File: src/rtl/dot_product_pkg.sv
// Shared definitions for the 4-lane complex dot-product datapath.
package dot_product_pkg;
  localparam int NUM_LANES = 4;
  localparam int LANE_W    = 2;

  typedef logic [LANE_W-1:0] lane_idx_t;

  localparam lane_idx_t LAST_LANE = lane_idx_t'(NUM_LANES - 1);

  typedef enum logic {
    IDLE  = 1'b0,
    SHIFT = 1'b1
  } ser_state_t;
endpackage

File: src/rtl/complex_lane_mux.sv
// Selects one real/imag pair out of NUM_LANES packed lanes by lane index.
module complex_lane_mux
  import dot_product_pkg::*;
#(
  parameter int WIDTH = 16
) (
  input  logic [NUM_LANES-1:0][WIDTH-1:0] lane_re,
  input  logic [NUM_LANES-1:0][WIDTH-1:0] lane_im,
  input  lane_idx_t                       sel,
  output logic [WIDTH-1:0]                out_re,
  output logic [WIDTH-1:0]                out_im
);
  assign out_re = lane_re[sel];
  assign out_im = lane_im[sel];
endmodule

File: src/rtl/complex4_serializer.sv
// Parallel-to-serial converter: one 4-lane complex vector in, four tagged
// samples out in lane order a..d, with zero-bubble back-to-back vectors.
module complex4_serializer
  import dot_product_pkg::*;
#(
  parameter int WIDTH = 16
) (
  input  logic             clk,
  input  logic             rst,
  input  logic             in_valid,
  output logic             in_ready,
  input  logic [WIDTH-1:0] inaReal,
  input  logic [WIDTH-1:0] inaImag,
  input  logic [WIDTH-1:0] inbReal,
  input  logic [WIDTH-1:0] inbImag,
  input  logic [WIDTH-1:0] incReal,
  input  logic [WIDTH-1:0] incImag,
  input  logic [WIDTH-1:0] indReal,
  input  logic [WIDTH-1:0] indImag,
  output logic             out_valid,
  input  logic             out_ready,
  output logic [WIDTH-1:0] outReal,
  output logic [WIDTH-1:0] outImag,
  output logic [1:0]       out_lane,
  output logic             out_last
);
  ser_state_t state_q, state_d;
  lane_idx_t  idx_q, idx_d;
  logic       load;
  logic       out_fire;
  logic       at_last;

  logic [NUM_LANES-1:0][WIDTH-1:0] hold_re, hold_im;

  assign at_last   = (idx_q == LAST_LANE);
  assign out_valid = (state_q == SHIFT);
  assign out_fire  = out_valid && out_ready;
  assign out_last  = out_valid && at_last;
  assign out_lane  = idx_q;
  // The last beat frees the holding register in the same cycle, so a new
  // vector can be taken on that edge without a bubble.
  assign in_ready  = !rst && ((state_q == IDLE) || (out_fire && at_last));

  always_comb begin
    state_d = state_q;
    idx_d   = idx_q;
    load    = 1'b0;
    case (state_q)
      IDLE: begin
        if (in_valid && in_ready) begin
          load    = 1'b1;
          state_d = SHIFT;
          idx_d   = '0;
        end
      end
      SHIFT: begin
        if (out_fire) begin
          if (at_last) begin
            idx_d = '0;
            if (in_valid) load = 1'b1;
            else          state_d = IDLE;
          end else begin
            idx_d = idx_q + lane_idx_t'(1);
          end
        end
      end
      default: begin
        state_d = IDLE;
        idx_d   = '0;
      end
    endcase
  end

  always_ff @(posedge clk) begin
    if (rst) begin
      state_q <= IDLE;
      idx_q   <= '0;
      hold_re <= '0;
      hold_im <= '0;
    end else begin
      state_q <= state_d;
      idx_q   <= idx_d;
      if (load) begin
        hold_re <= {indReal, incReal, inbReal, inaReal};
        hold_im <= {indImag, incImag, inbImag, inaImag};
      end
    end
  end

  complex_lane_mux #(.WIDTH(WIDTH)) u_mux (
    .lane_re (hold_re),
    .lane_im (hold_im),
    .sel     (idx_q),
    .out_re  (outReal),
    .out_im  (outImag)
  );
endmodule
File: config.mk
export PLATFORM = ihp-sg13g2
export DESIGN_NAME = complex4_serializer
export DESIGN_NICKNAME = d
export VERILOG_FILES = /design/src/rtl/dot_product_pkg.sv /design/src/rtl/complex_lane_mux.sv /design/src/rtl/complex4_serializer.sv
export SDC_FILE = /design/constraint.sdc
export NUM_CORES = 1
export LEC_CHECK = 0
export BUFFER_PORTS_ARGS = -buffer_cell sg13g2_buf_4
export CORE_ASPECT_RATIO = 0.9
export CORE_MARGIN = 20
export CORE_UTILIZATION = 45
export CTS_CLUSTER_DIAMETER = 30
export CTS_CLUSTER_SIZE = 6
export DETAILED_ROUTE_END_ITERATION = 8
export GPL_ROUTABILITY_DRIVEN = 0
export HOLD_SLACK_MARGIN = 0.06
export PLACE_DENSITY = 0.65
export SYNTH_ARGS = -nofsm -noshare
export SYNTH_HDL_FRONTEND = slang
export SYNTH_SLANG_ARGS = --single-unit
File: constraint.sdc
create_clock -name clk -period 1.2 [get_ports clk]
set_input_delay 0.12 -clock clk [delete_from_list [all_inputs] [get_ports clk]]
set_output_delay 0.12 -clock clk [all_outputs]
set_load 0.02 [all_outputs]
File: ihp-sg13g2_excerpts/config.mk
# Excerpt of ihp-sg13g2/config.mk
# The design's config.mk overrides what is set with ?=.
export DONT_USE_CELLS += \
sg13g2_lgcp_1 \
sg13g2_sighold \
sg13g2_slgcp_1 \
sg13g2_dfrbp_2
export IO_PLACER_V ?= Metal2
export IO_PLACER_H ?= Metal3
export MIN_ROUTING_LAYER    ?= Metal2
export MAX_ROUTING_LAYER    ?= Metal5
File: ihp-sg13g2_excerpts/tech.lef
# Excerpt of ihp-sg13g2/lef/sg13g2_tech.lef
LAYER Metal1
  TYPE ROUTING ;
  DIRECTION HORIZONTAL ;
  PITCH 0.42 ;
  WIDTH 0.16 ;
END Metal1
LAYER Metal2
  TYPE ROUTING ;
  DIRECTION VERTICAL ;
  PITCH 0.48 ;
  WIDTH 0.20 ;
END Metal2
LAYER Metal3
  TYPE ROUTING ;
  DIRECTION HORIZONTAL ;
  PITCH 0.42 ;
  WIDTH 0.20 ;
END Metal3
LAYER Metal4
  TYPE ROUTING ;
  DIRECTION VERTICAL ;
  PITCH 0.48 ;
  WIDTH 0.20 ;
END Metal4
LAYER Metal5
  TYPE ROUTING ;
  DIRECTION HORIZONTAL ;
  PITCH 0.42 ;
  WIDTH 0.20 ;
END Metal5
# Excerpt of ihp-sg13g2/lef/sg13g2_stdcell.lef
SITE CoreSite
  CLASS CORE ;
  SIZE 0.48 BY 3.78 ;
END CoreSite
File: ihp-sg13g2_excerpts/setRC.tcl
# Excerpt of ihp-sg13g2/setRC.tcl
# kohm/um and pF/um, for estimates until the routed wires are extracted.
set_layer_rc -layer Metal2 -resistance 2.53519E-03 -capacitance 1.69121E-04
set_layer_rc -layer Metal3 -resistance 1.54329E-03 -capacitance 1.82832E-04
set_layer_rc -layer Metal4 -resistance 6.31424E-04 -capacitance 1.66454E-04
set_layer_rc -layer Metal5 -resistance 6.84051E-04 -capacitance 8.57431E-05
set_wire_rc -signal -resistance 2.07259E-03 -capacitance 1.73072E-04
set_wire_rc -clock -resistance 2.48603E-03 -capacitance 1.44812E-04
File: ihp-sg13g2_excerpts/cells.lib
/* Excerpt of the cell library that the flow read, with its values unchanged. Cells: for some kinds
   of gate, the type with the most total area after synthesis of the first run. Some cells of the
   worst setup path after layout of the first run are included. Some of that path's arcs have their
   delay table, in full. Where several tables fit an arc's edges, the slowest sets its delay; tables
   that set no delay on this path are left out. Everything else is left out. */
/* ihp-sg13g2/lib/sg13g2_stdcell_typ_1p20V_25C.lib */
library (sg13g2_stdcell_typ_1p20V_25C) {
  delay_model : table_lookup;
  capacitive_load_unit (1,pf);
  leakage_power_unit : "1pW";
  time_unit : "1ns";
  voltage_unit : "1V";
  input_threshold_pct_fall : 50;
  input_threshold_pct_rise : 50;
  nom_temperature : 25;
  nom_voltage : 1.2;
  output_threshold_pct_fall : 50;
  output_threshold_pct_rise : 50;
  slew_lower_threshold_pct_fall : 20;
  slew_lower_threshold_pct_rise : 20;
  slew_upper_threshold_pct_fall : 80;
  slew_upper_threshold_pct_rise : 80;
  operating_conditions (sg13g2_stdcell_typ_1p20V_25C) {
    process : 1;
    temperature : 25;
    voltage : 1.2;
  }
  lu_table_template (TIMING_DELAY_7x7ds1) {
    variable_1 : input_net_transition;
    variable_2 : total_output_net_capacitance;
  }
  cell (sg13g2_a21oi_1) {
    area : 9.072;
    cell_leakage_power : 114.477;
    pin (Y) {
      direction : "output";
      function : "!((A1*A2)+B1)";
      max_capacitance : 0.3;
    }
    pin (A1) {
      direction : "input";
      capacitance : 0.00301392;
      rise_capacitance : 0.00298592;
      fall_capacitance : 0.00304192;
    }
    pin (A2) {
      direction : "input";
      capacitance : 0.00304949;
      rise_capacitance : 0.00309582;
      fall_capacitance : 0.00300316;
    }
    pin (B1) {
      direction : "input";
      capacitance : 0.00287829;
      rise_capacitance : 0.0029488;
      fall_capacitance : 0.00280779;
    }
  }
  cell (sg13g2_buf_16) {
    area : 45.36;
    cell_leakage_power : 1385.39;
    pin (X) {
      direction : "output";
      function : "A";
      max_capacitance : 4.8;
    }
    pin (A) {
      direction : "input";
      capacitance : 0.0170499;
      rise_capacitance : 0.0173358;
      fall_capacitance : 0.016764;
    }
  }
  cell (sg13g2_buf_8) {
    area : 23.5872;
    pin (X) {
      direction : "output";
      function : "A";
      max_capacitance : 2.4;
      timing () {
        related_pin : "A";
        timing_sense : positive_unate;
        timing_type : combinational;
        cell_fall (TIMING_DELAY_7x7ds1) {
          index_1 ("0.0186, 0.0966, 0.174, 0.3294, 0.6408, 1.263, 2.5074");
          index_2 ("0.001, 0.1872, 0.312, 0.5184, 0.864, 1.44, 2.4");
          values ( \
            "0.0630408, 0.128584, 0.164302, 0.222447, 0.319423, 0.480942, 0.749679", \
            "0.100198, 0.166951, 0.202729, 0.260967, 0.357986, 0.519298, 0.787991", \
            "0.124937, 0.193854, 0.229647, 0.287936, 0.384826, 0.546217, 0.814808", \
            "0.160674, 0.234479, 0.270332, 0.328381, 0.425315, 0.58644, 0.855168", \
            "0.209615, 0.292884, 0.329405, 0.386781, 0.483137, 0.643491, 0.912004", \
            "0.270826, 0.368124, 0.405768, 0.465241, 0.5607, 0.720198, 0.98756", \
            "0.347584, 0.465706, 0.509064, 0.569767, 0.666411, 0.82741, 1.09411" \
          );
        }
      }
    }
    pin (A) {
      direction : "input";
      capacitance : 0.00856578;
      rise_capacitance : 0.00870885;
      fall_capacitance : 0.00842272;
    }
  }
  cell (sg13g2_dfrbpq_1) {
    area : 48.9888;
    cell_leakage_power : 510.516;
    pin (Q) {
      direction : "output";
      function : "IQ";
      max_capacitance : 0.3;
    }
    pin (CLK) {
      direction : "input";
      capacitance : 0.00276968;
      rise_capacitance : 0.00296935;
      fall_capacitance : 0.00253673;
    }
    pin (D) {
      direction : "input";
      capacitance : 0.00141962;
      rise_capacitance : 0.00140953;
      fall_capacitance : 0.00142972;
    }
    pin (RESET_B) {
      direction : "input";
      capacitance : 0.00508666;
      rise_capacitance : 0.00509659;
      fall_capacitance : 0.00507838;
    }
    ff (IQ,IQN) {
      clear : "RESET_B'";
      clocked_on : "CLK";
      next_state : "D";
    }
  }
  cell (sg13g2_dfrbpq_2) {
    area : 50.8032;
    pin (Q) {
      direction : "output";
      function : "IQ";
      max_capacitance : 0.6;
      timing () {
        related_pin : "CLK";
        timing_sense : non_unate;
        timing_type : rising_edge;
        cell_rise (TIMING_DELAY_7x7ds1) {
          index_1 ("0.0186, 0.0966, 0.174, 0.3294, 0.6408, 1.263, 2.5074");
          index_2 ("0.001, 0.0468, 0.078, 0.1296, 0.216, 0.36, 0.6");
          values ( \
            "0.167479, 0.239245, 0.282804, 0.354412, 0.474129, 0.673521, 1.006", \
            "0.205028, 0.276785, 0.320311, 0.392013, 0.511729, 0.711206, 1.04357", \
            "0.230715, 0.302456, 0.345941, 0.417511, 0.537241, 0.736556, 1.0695", \
            "0.269105, 0.340814, 0.384362, 0.455974, 0.575667, 0.774967, 1.10725", \
            "0.3243, 0.396061, 0.439583, 0.511148, 0.630938, 0.830225, 1.16242", \
            "0.400433, 0.47233, 0.515871, 0.587529, 0.707205, 0.906748, 1.23883", \
            "0.502744, 0.575123, 0.618683, 0.690349, 0.810033, 1.00941, 1.34157" \
          );
        }
      }
    }
    pin (CLK) {
      direction : "input";
      capacitance : 0.00277906;
      rise_capacitance : 0.00297907;
      fall_capacitance : 0.00254571;
    }
    pin (D) {
      direction : "input";
      capacitance : 0.00142328;
      rise_capacitance : 0.00141333;
      fall_capacitance : 0.00143324;
    }
    pin (RESET_B) {
      direction : "input";
      capacitance : 0.00513072;
      rise_capacitance : 0.00514108;
      fall_capacitance : 0.00512209;
    }
    ff (IQ,IQN) {
      clear : "RESET_B'";
      clocked_on : "CLK";
      next_state : "D";
    }
  }
  cell (sg13g2_mux2_1) {
    area : 18.144;
    cell_leakage_power : 246.339;
    pin (X) {
      direction : "output";
      function : "(!S*A0)+(S*A1)";
      max_capacitance : 0.3;
    }
    pin (A0) {
      direction : "input";
      capacitance : 0.00278055;
      rise_capacitance : 0.00282301;
      fall_capacitance : 0.00273808;
    }
    pin (A1) {
      direction : "input";
      capacitance : 0.00288461;
      rise_capacitance : 0.0029269;
      fall_capacitance : 0.00284232;
    }
    pin (S) {
      direction : "input";
      capacitance : 0.00505031;
      rise_capacitance : 0.00509659;
      fall_capacitance : 0.00500403;
    }
  }
  cell (sg13g2_mux4_1) {
    area : 38.1024;
    pin (X) {
      direction : "output";
      function : "(A0*(!S0*!S1))+(A1*(S0*!S1))+(A2*(!S0*S1))+(A3*(S0*S1))";
      max_capacitance : 0.3;
      timing () {
        related_pin : "S0";
        timing_sense : negative_unate;
        timing_type : combinational;
        when : "(A2 * !A3 * S1)";
        cell_fall (TIMING_DELAY_7x7ds1) {
          index_1 ("0.0186, 0.0966, 0.174, 0.3294, 0.6408, 1.263, 2.5074");
          index_2 ("0.001, 0.0234, 0.039, 0.0648, 0.108, 0.18, 0.3");
          values ( \
            "0.194835, 0.275779, 0.316005, 0.376246, 0.473544, 0.633285, 0.898353", \
            "0.234428, 0.315231, 0.355565, 0.416041, 0.513167, 0.672991, 0.938279", \
            "0.259685, 0.3404, 0.380296, 0.440952, 0.538142, 0.697789, 0.963171", \
            "0.296848, 0.377372, 0.417106, 0.477745, 0.574825, 0.734406, 0.999884", \
            "0.352369, 0.433161, 0.472763, 0.533236, 0.630368, 0.789764, 1.05485", \
            "0.432988, 0.514317, 0.554269, 0.61458, 0.711835, 0.871289, 1.13639", \
            "0.545097, 0.628162, 0.66899, 0.729649, 0.827378, 0.987331, 1.25271" \
          );
        }
      }
    }
    pin (A0) {
      direction : "input";
      capacitance : 0.0027824;
      rise_capacitance : 0.00282588;
      fall_capacitance : 0.00273892;
    }
    pin (A1) {
      direction : "input";
      capacitance : 0.00275974;
      rise_capacitance : 0.00280055;
      fall_capacitance : 0.00271894;
    }
    pin (A2) {
      direction : "input";
      capacitance : 0.00278105;
      rise_capacitance : 0.0028228;
      fall_capacitance : 0.0027393;
    }
    pin (A3) {
      direction : "input";
      capacitance : 0.00284281;
      rise_capacitance : 0.00288339;
      fall_capacitance : 0.00280222;
    }
    pin (S0) {
      direction : "input";
      capacitance : 0.00824878;
      rise_capacitance : 0.00983066;
      fall_capacitance : 0.0066669;
    }
    pin (S1) {
      direction : "input";
      capacitance : 0.00501805;
      rise_capacitance : 0.0050733;
      fall_capacitance : 0.0049628;
    }
  }
  cell (sg13g2_nor2b_1) {
    area : 9.072;
    cell_leakage_power : 130.258;
    pin (Y) {
      direction : "output";
      function : "!(A+!B_N)";
      max_capacitance : 0.3;
    }
    pin (A) {
      direction : "input";
      capacitance : 0.00292348;
      rise_capacitance : 0.00299738;
      fall_capacitance : 0.00284958;
    }
    pin (B_N) {
      direction : "input";
      capacitance : 0.00226593;
      rise_capacitance : 0.00229613;
      fall_capacitance : 0.00223574;
    }
  }
}
* Yosys cells after proc, flatten, opt, wreduce, memory -nomap -nowiden *
Index checks and enable logic that the tools add are counted.

storage, ports and cells
  register bits = 131
  latch bits = 0
  ROM bits = 0
  RAM bits = 0
  memories = 0

operators by class
  bitwise logic cells = 1
  add/subtract/negate cells = 1
  order comparisons = 1
  multiply operators = 0
  muxes and demuxes = 16
  shift operators = 0
  divide/modulo/power cells = 0
  equal/unequal tests = 3
  reduce and logical (&&, ||, !) cells = 8

operator list
  kind                   number
  $bmux W16 S2           2
  $mux W16               2
  $mux W1                6
  $mux W2                3
  $logic_and A1 B1 Y1    5
  $ne A2 B1 Y1 const B   2
  $pmux W1 S2            2
  $pmux W2 S2            1
  $lt A2 B3 Y1 const B   1
  $add A2 B1 Y2 const B  1
  $eq A2 B2 Y1 const B   1
  $reduce_and A2 Y1      1
  $logic_not A1 Y1       1
  $logic_or A1 B1 Y1     1
  $not A1 Y1             1

* Longest topological paths before layout *
Gate-level depths: netlist of the first run.

  depth after elaboration = 7
  gate-level depth with buffers = 6
  depth with buffers taken out = 3

* Cells and area by module *
Synthesis of the first run repeated with hierarchy kept, for this count alone.

second synthesis, totals
  cells, all modules = 618
  area total of the unflattened synthesis = 13526.4 um^2

by module, submodules not included
  module               times used  area each (um^2)  cells an instance
  complex4_serializer  1           12073.0           578
  complex_lane_mux     1           1453.3            40

* Least setup slack after synthesis of the first run *
No wires, ideal clock.

  path kind = reg-to-reg
  from = reg idx_q[1] (netlist: out_lane[1])
  to = reg hold_im[0] in the netlist's numbering
  stages on the path, launching flop included = 7
  path buffers = 3
  data required time = 1078 ps
  setup time = 122 ps
  setup slack = 53 ps
  arrival = 1025 ps
  cells stage by stage = dfrbpq_1 > buf_16 > nand3_1 > a21oi_2 > buf_16 > buf_16 > mux2_1

on the way
  word-level cells in the longest chain between the ends = 7
  elaborated cells between the ends (all ways) = 9
  classes of those cells = eq/ne: 1; mux: 4; reduce/logical: 4

RTL lines
  element                 RTL line                   RTL
  start, declared         complex4_serializer.sv:28  lane_idx_t idx_q, idx_d;
  start signal, assigned  complex4_serializer.sv:82  idx_q <= idx_d;
  $eq A2 B2 Y1 *          complex4_serializer.sv:35  assign at_last = (idx_q == LAST_LANE);
  $logic_and A1 B1 Y1     complex4_serializer.sv:42  assign in_ready = !rst && ((state_q == IDLE) || (out_fire && at_last));
  $logic_or A1 B1 Y1      complex4_serializer.sv:42
  $logic_and A1 B1 Y1     complex4_serializer.sv:42
  $logic_and A1 B1 Y1     complex4_serializer.sv:50  if (in_valid && in_ready) begin
  $mux W1                 complex4_serializer.sv:50
  $pmux W1 S2 *           complex4_serializer.sv:48  case (state_q)
  end signal, assigned    complex4_serializer.sv:85  hold_im <= {indImag, incImag, inbImag, inaImag};
  end, declared           complex4_serializer.sv:33  logic [NUM_LANES-1:0][WIDTH-1:0] hold_re, hold_im;

Every way passes the cells marked *; elsewhere a longest branch is shown, timed or not.
A chain may end at the register's enable or synchronous reset.

* Worst setup path in the final report of the first run *
  from = reg idx_q[0] (netlist: out_lane[0])
  to = out outImag[0]

on the way
  word-level cells in the longest chain between the ends = 2

RTL lines
  element                         RTL line                   RTL
  $bmux W16 S2                    complex_lane_mux.sv:14     assign out_im = lane_im[sel];
  $mux W16 (implied by the code)  complex_lane_mux.sv:14
  end, declared                   complex4_serializer.sv:23  output logic [WIDTH-1:0] outImag,

No other way between the ends. The select of a mux whose other input is x is not followed.

* Cells and area after synthesis of the first run, for the excerpt's cell types *
cells by type
  cell type         number  area of all instances (um^2)
  dfrbpq_1          131     6417.5
  nor2b_1           257     2331.5
  mux2_1            128     2322.4
  mux4_1            32      1219.3
  buf_16            14      635.0
  a21oi_1           3       27.2
  buf_8             1       23.6
  other types (12)  52      417.3
  all cells         618     13393.9

* Worst setup path after layout of the first run, arc by arc *
With extracted wires. A load is pins plus wire; the timer also models wire resistance, so a delay can differ from the table's value at that load.

start of the path
  path kind = reg-to-output
  launch clock arrival = 0.3648 ns

arc by arc
  cell type  timing arc  edges       wire delay to the input (ns)  slew at the input (ns)  fanout  output load (pF)  arc delay (ns)  output arrival (ns)
  dfrbpq_2   CLK->Q      rise->rise  0.0000                        0.0248                  2       0.0147            0.1919          0.5567
  buf_8      A->X        rise->rise  0.0002                        0.0431                  6       0.0680            0.0930          0.6499
  buf_16     A->X        rise->rise  0.0020                        0.0465                  6       0.0782            0.0842          0.7361
  mux4_1     S0->X       rise->fall  0.0002                        0.0331                  1       0.0211            0.2743          1.0106
  buf_8      A->X        fall->fall  0.0007                        0.0979                  1       0.0232            0.1085          1.1198

end of the path
  arrival = 1.1201 ns
  data required time = 1.0800 ns
  setup slack = -0.0401 ns

==> flow_summary_export.csv, run 1 <==
group,metric,value,unit
sta,finalCritPeriodShare,103.3,%
route,postRouteAntennaNets,0,
route,wl_metal4,871,microns
global_routing,gr-total-overflow,0,
clock_tree,cts_buffers,49,
logic_synthesis,synthCells,618,
critical_path,crit_fanout,6,
layout,layout.cells.most_common_list,"nor2b_1, buf_4, tiehi, dlygate4sd3_1, dfrbpq_1",
floorplanning,taps,0,
layout,post-route-util,74.74,%
clock_tree,cts_sinks,131,
hold_path,min_path_type,"in -> reg",
placed_design,post_dp_cell_area,16760,sq um
clock_tree,clkLatencyLatePin,0.36,ns
sta,worstMarginPinSlew,0.1740,ns
route,routedWlPerCell,24.86,microns
layout,area_delta_synth_final,60.74,%
job,maxCapViolations,0,
clock_tree,cts.clk_slew.worst_paths,0.02,ns
clock_tree,clock-root-buffer,"buf_8",
clock_tree,cts_tree,"done",
critical_path,start_kind,"register",
floorplanning,coreArea,28810,sq um
pwr,leakagePower,694.4,nW
sta,timing.fmax,806.4,MHz
critical_path,path_class,"reg -> out",
placed_design,io_buffers,168,
floorplanning,initial_core_util,46.50,%
route,vias_per_cell,5.003,
clock_tree,h-tree-depth,5,
sta,finalMaxSlewViolations,0,
layout,fill_cells,1150,
floorplanning,boundaryPins,169,
global_routing,grt_max_degree,17,
logic_synthesis,synth_warnings,1,
global_routing,antenna_found_initial,0,
layout,finalNonFillerCells,1165,
sta,hold_violations,0,
layout,regArea,6421,sq um
logic_synthesis,yosysSeqAreaShare,47.91,%
sta,fin_skew,0.003995,ns
sta,relSlewSlack,93.06,%
sta,drv_fanout,1,
layout,nNetsFinal,1296,
logic_synthesis,yosys.area_share.simple,18.00,%
sta,finalSetupViolCount,64,
critical_path,cp.arrival,1.12,ns
global_routing,grt_pass1_vias,6310,
layout,multiInputGateArea,6024,sq um
route,drcViolationCount,0,
route,routed-wl-metal3,11660,microns
layout,layout_commonest_cell,"nor2b_1",
logic_synthesis,synth-seq-cells,131,
layout,final_area,21530,sq um
logic_synthesis,synthesis.area,13390,sq um
pwr,power,0.01369,W
route,drt-metal2-wl,16430,microns
layout,drive_gt1_share,23.86,%
sta,min_period,1.240,ns
run_status,violations,"fanout limit, setup timing",
logic_synthesis,synth_comb_area_leader,"multiplexers",
route,drt_wl_total,28960,microns
clock_tree,cts_buffer_depth,3,
route,drt-initial-drc-count,220,
logic_synthesis,synth_compound_area_share,0.4877,%
floorplanning,die-area,45190,sq um
pwr,ir_drop,9.021,mV
sta,setup_ws,-0.04013,ns
logic_synthesis,synth.distinct_cells,19,
pwr,power.density,636.0,nW/um^2
floorplanning,die_h,203.7,microns
logic_synthesis,synth-xor-area-share,0,%
global_routing,grt_first_pass_wirelength,43720,microns
route,first_pass_iters,4,
global_routing,grt_util_all_layers,8.459,%
route,vias,5829,
placed_design,dp_cells,952,
run_status,status,"complete, but fails checks",
logic_synthesis,synth_area_per_cell,21.67,sq um
floorplanning,die_w,221.9,microns
placed_design,pre_cts_slack,0.04730,ns
logic_synthesis,synth_mux_area_share,26.44,%
critical_path,cp.required,1.08,ns
critical_path,setup.worst_path.end_class,"output port",
sta,rsz0062_at_grt,"true",
layout,antenna_cells,0,
floorplanning,num_rows,42,
placed_design,dp_hpwl,21180,microns
## final timing paths
kind / slack, ns / end / depth (start not counted) / startpoint
max: -0.04 / outImag[0] / 4 / out_lane[0]$_SDFFE_PP0P_
max reg2reg: -0.02 / hold_im[1]$_SDFFE_PP0P_ / 8 / out_lane[0]$_SDFFE_PP0P_
min: 0.1 / hold_re[12]$_SDFFE_PP0P_ / 4 / rst
min reg2reg: 0.38 / hold_re[25]$_SDFFE_PP0P_ / 2 / hold_re[25]$_SDFFE_PP0P_
## state kept, by name, indices dropped and copies added (netlist names)
register,cells
hold_im,64
hold_re,64
out_valid,1
out_lane,2
## critical path, stage by stage (launching register included)
cell      delay [ns]
dfrbpq_2        0.19
buf_8           0.09
buf_16          0.08
mux4_1          0.27
buf_8           0.11
## where the power goes
group,switching (W),total [W],internal (W)
clock,0.00160,0.00555,0.00395
combinational,0.000558,0.00182,0.00126
sequential,0.0000834,0.00633,0.00624
## repair_timing
action	in CTS	in global routing
gates resized for setup	29	60
endpoints found under the hold margin	131	0
endpoints found under the setup margin	34	117
pin swaps	2	3
hold buffers	130	0
setup buffers	2	29
## area by class of cell
cell class	count	share of cell area, %
clock buffers	49	6.986
clock inverters	3	0.07585
tie cells	131	4.416
multi-input cells	432	27.98
inverters	2	0.05056
flip-flops and latches	131	29.82
repair buffers	417	30.67
## cells by family after synthesis
kind of cell	Yosys count
mux	160
other cells	1
buf+inv	54
compound gates	6
flops	131
simple gates	266
## per-layer routing
layer   up-vias  part of all wire [%]  track usage, %
Metal5        -                     0               0
Metal4        0                   3.0          0.1545
Metal3      103                    40           12.38
Metal2     2533                    57           22.33
Metal1     3193                     -               -
## cells in the mapped netlist, drive strengths merged
cell type | count | area [sq um]
a21oi | 4 | 41.73
a221oi | 1 | 14.52
and3 | 1 | 12.70
buf | 52 | 939.9
dfrbpq | 131 | 6418
inv | 2 | 10.89
mux2 | 128 | 2322
mux4 | 32 | 1219
nand2 | 2 | 14.52
nand3 | 2 | 18.14
nand3b | 1 | 12.70
nor2 | 3 | 21.77
nor2b | 257 | 2332
o21ai | 1 | 9.072
tiehi | 1 | 7.258
## stage by stage
step	hold slack, ns	setup TNS [ns]
finish	0.09976	-0.4570
global placement	0.2991	0
detailed placement	0.2974	0
CTS	0.09804	-0.8841
floorplan	0.2145	0
global route	0.1012	-7.345
No activity file was read; power rests on OpenSTA's default activity.
==> run 2, diff against run 1 <==
Settings changed: REMOVE_ABC_BUFFERS set to 1.
==> run 2 against run 1 <==
  * The run still ends with fanout limit, setup timing unresolved
  * Die area stayed put
  * Sequential cell count stayed put
  * Sequential power hardly changed
  * Sequential share of layout area grew 0.77 points
  * Worst hold slack gained 0.069 ns
  * Clock skew hardly changed
  * Power is 0.93% lower
  * Critical path depth unchanged
  * Clock-buffer cell count unchanged
  * Core utilization fell by 1.9 points
  * Critical endpoint is now outReal[9]
  * Largest cell class is now flip-flops and latches
==> flow_summary_export.csv, run 2 (synthesis gave the netlist of run 1 again) <==
group,metric,value,unit
sta,setup_ws,-0.02471,ns
pwr,swShare,16.31,%
hold_path,min_path_type,"in -> reg",
sta,timing.fmax,816.5,MHz
route,drt-metal2-wl,15540,microns
route,postRouteAntennaNets,0,
global_routing,busiest_layer,"Metal2",
route,drt-initial-drc-count,183,
critical_path,setup.worst_path.end_class,"output port",
sta,finalSetupViolCount,9,
clock_tree,cts_sinks,131,
placed_design,io_buffers,168,
route,vias,5657,
route,first_pass_iters,4,
route,routedWlPerCell,24.44,microns
critical_path,rr_startpoint,"out_lane[1]$_SDFFE_PP0P_",
sta,finalMaxSlewViolations,0,
route,routed-wl-metal3,12160,microns
layout,drive_gt1_share,24.02,%
route,drt_wl_total,27980,microns
placed_design,dp_hpwl,20550,microns
placed_design,dp_cells,954,
clock_tree,clock-root-buffer,"buf_8",
pwr,pwr-share-seq,46.6,%
sta,fin_skew,0.003926,ns
critical_path,cp.required,1.08,ns
pwr,switching_power,0.002213,W
pwr,comb_power_share,12.5,%
route,vias_per_cell,4.941,
pwr,leakagePower,723.6,nW
hold_path,hp-start,"rst",
clock_tree,cts_tree,"done",
floorplanning,initial_core_util,46.50,%
pwr,pwr-share-clk,40.9,%
global_routing,grtUsagemetal4,0,%
route,drcViolationCount,0,
sta,drv_fanout,1,
sta,tns,-0.1163,ns
floorplanning,die_h,203.7,microns
floorplanning,coreArea,28810,sq um
critical_path,path_class,"reg -> out",
pwr,power.density,646.3,nW/um^2
floorplanning,die-area,45190,sq um
clock_tree,h-tree-depth,5,
floorplanning,boundaryPins,169,
layout,post-route-util,72.86,%
clock_tree,cts_buffer_depth,3,
critical_path,start_kind,"register",
hold_path,hold_depth,4,
layout,layout_commonest_cell,"nor2b_1",
global_routing,use_metal3,13.22,%
layout,finalNonFillerCells,1145,
critical_path,reg2reg_slack,0.07,ns
layout,final_area,20990,sq um
global_routing,grt.metal2_usage,20.92,%
critical_path,cp.arrival,1.10,ns
sta,rsz0062_at_grt,"true",
global_routing,grt_util_all_layers,8.347,%
sta,finalCritPeriodShare,102.1,%
pwr,ir_drop,14.82,mV
run_status,violations,"fanout limit, setup timing",
global_routing,antenna_found_initial,0,
hold_path,hold_end,"hold_re[3]$_SDFFE_PP0P_",
critical_path,worst-r2r-cell-count,7,
global_routing,grt_max_degree,17,
floorplanning,num_rows,42,
layout,area_delta_synth_final,56.69,%
clock_tree,cts.clk_slew.worst_paths,0.02,ns
floorplanning,taps,0,
sta,hold_violations,0,
critical_path,crit_fanout,7,
layout,antenna_cells,0,
route,wl_metal4,284,microns
sta,min_period,1.225,ns
global_routing,grt_first_pass_wirelength,43570,microns
critical_path,timing.rr.end,"hold_re[33]$_SDFFE_PP0P_",
global_routing,grt_pass1_vias,6440,
floorplanning,die_w,221.9,microns
job,maxCapViolations,0,
sta,worstMarginPinSlew,0.2302,ns
clock_tree,clkLatencyLatePin,0.36,ns
layout,layout.cells.most_common_list,"nor2b_1, buf_4, tiehi, dlygate4sd3_1, dfrbpq_1",
run_status,status,"complete, but fails checks",
pwr,intPower,0.01135,W
clock_tree,cts_buffers,49,
global_routing,gr-total-overflow,0,
sta,relSlewSlack,90.82,%
layout,nNetsFinal,1276,
placed_design,post_dp_cell_area,16790,sq um
placed_design,pre_cts_slack,0.08153,ns
## run 2: changes by cell type in the layout (fill, tap and decap cells not counted), sizes merged
cell	before	now
buf	336	316
## run 2: metrics by stage
step,hold slack (ns),power [W]
4_1_cts,0.1522,0.01361
3_3_place_gp,0.2914,0.007702
5_1_grt,0.1712,0.01397
3_5_place_dp,0.2958,0.007723
6_report,0.1683,0.01356
2_1_floorplan,0.1727,0.007223
## run 2: worst max-delay path: stages (launching register included)
cell and delay [ns]:
dfrbpq_2 0.20, buf_16 0.10, buf_16 0.08, mux4_1 0.26, buf_8 0.10
## run 2: final cells by class
class | count | area [sq um]
multi-input cells | 432 | 6018
fillers | 1150 | 7818
tie cells | 131 | 950.7
clock buffers | 49 | 1504
repair buffers | 397 | 6066
inverters | 2 | 10.89
clock inverters | 3 | 16.33
flip-flops and latches | 131 | 6421
## run 2: worst max-delay path by stage
stage,end,depth (start not counted),slack [ns],from
finish,outReal[9],4,-0.02,out_lane[1]$_SDFFE_PP0P_
global route,outImag[9],4,-0.10,out_lane[0]$_SDFFE_PP0P_
CTS,outReal[9],4,-0.06,out_lane[1]$_SDFFE_PP0P_
detailed placement,outReal[2],4,0.08,out_lane[1]$_SDFFE_PP0P_
global placement,outReal[2],4,0.09,out_lane[1]$_SDFFE_PP0P_
floorplan,hold_im[0]$_SDFFE_PP0P_,3,-2.66,out_lane[0]$_SDFFE_PP0P_
## run 2: metal layers
layer / vias up / part of all wire [%]
Metal1: 3155 / -
Metal2: 2470 / 56
Metal3: 32 / 43
Metal4: 0 / 1.0
Metal5: - / 0
## run 2: repair_timing
| action | in CTS | in global routing |
|---|---|---|
| hold buffers | 130 | 0 |
| setup buffers | 6 | 3 |
| gates cloned | 0 | 0 |
| pin swaps | 0 | 1 |
| gates resized for setup | 43 | 7 |
| endpoints found under the setup margin | 35 | 34 |
| hold endpoints to repair | 131 | 0 |
## run 2: power groups by stage
stage	Sequential (W)	Clock, W	Combinational (W)
floorplan	0.00635	0	0.000870
global placement	0.00636	0	0.00134
detailed placement	0.00637	0	0.00136
CTS	0.00633	0.00560	0.00168
global route	0.00635	0.00582	0.00181
finish	0.00633	0.00554	0.00169
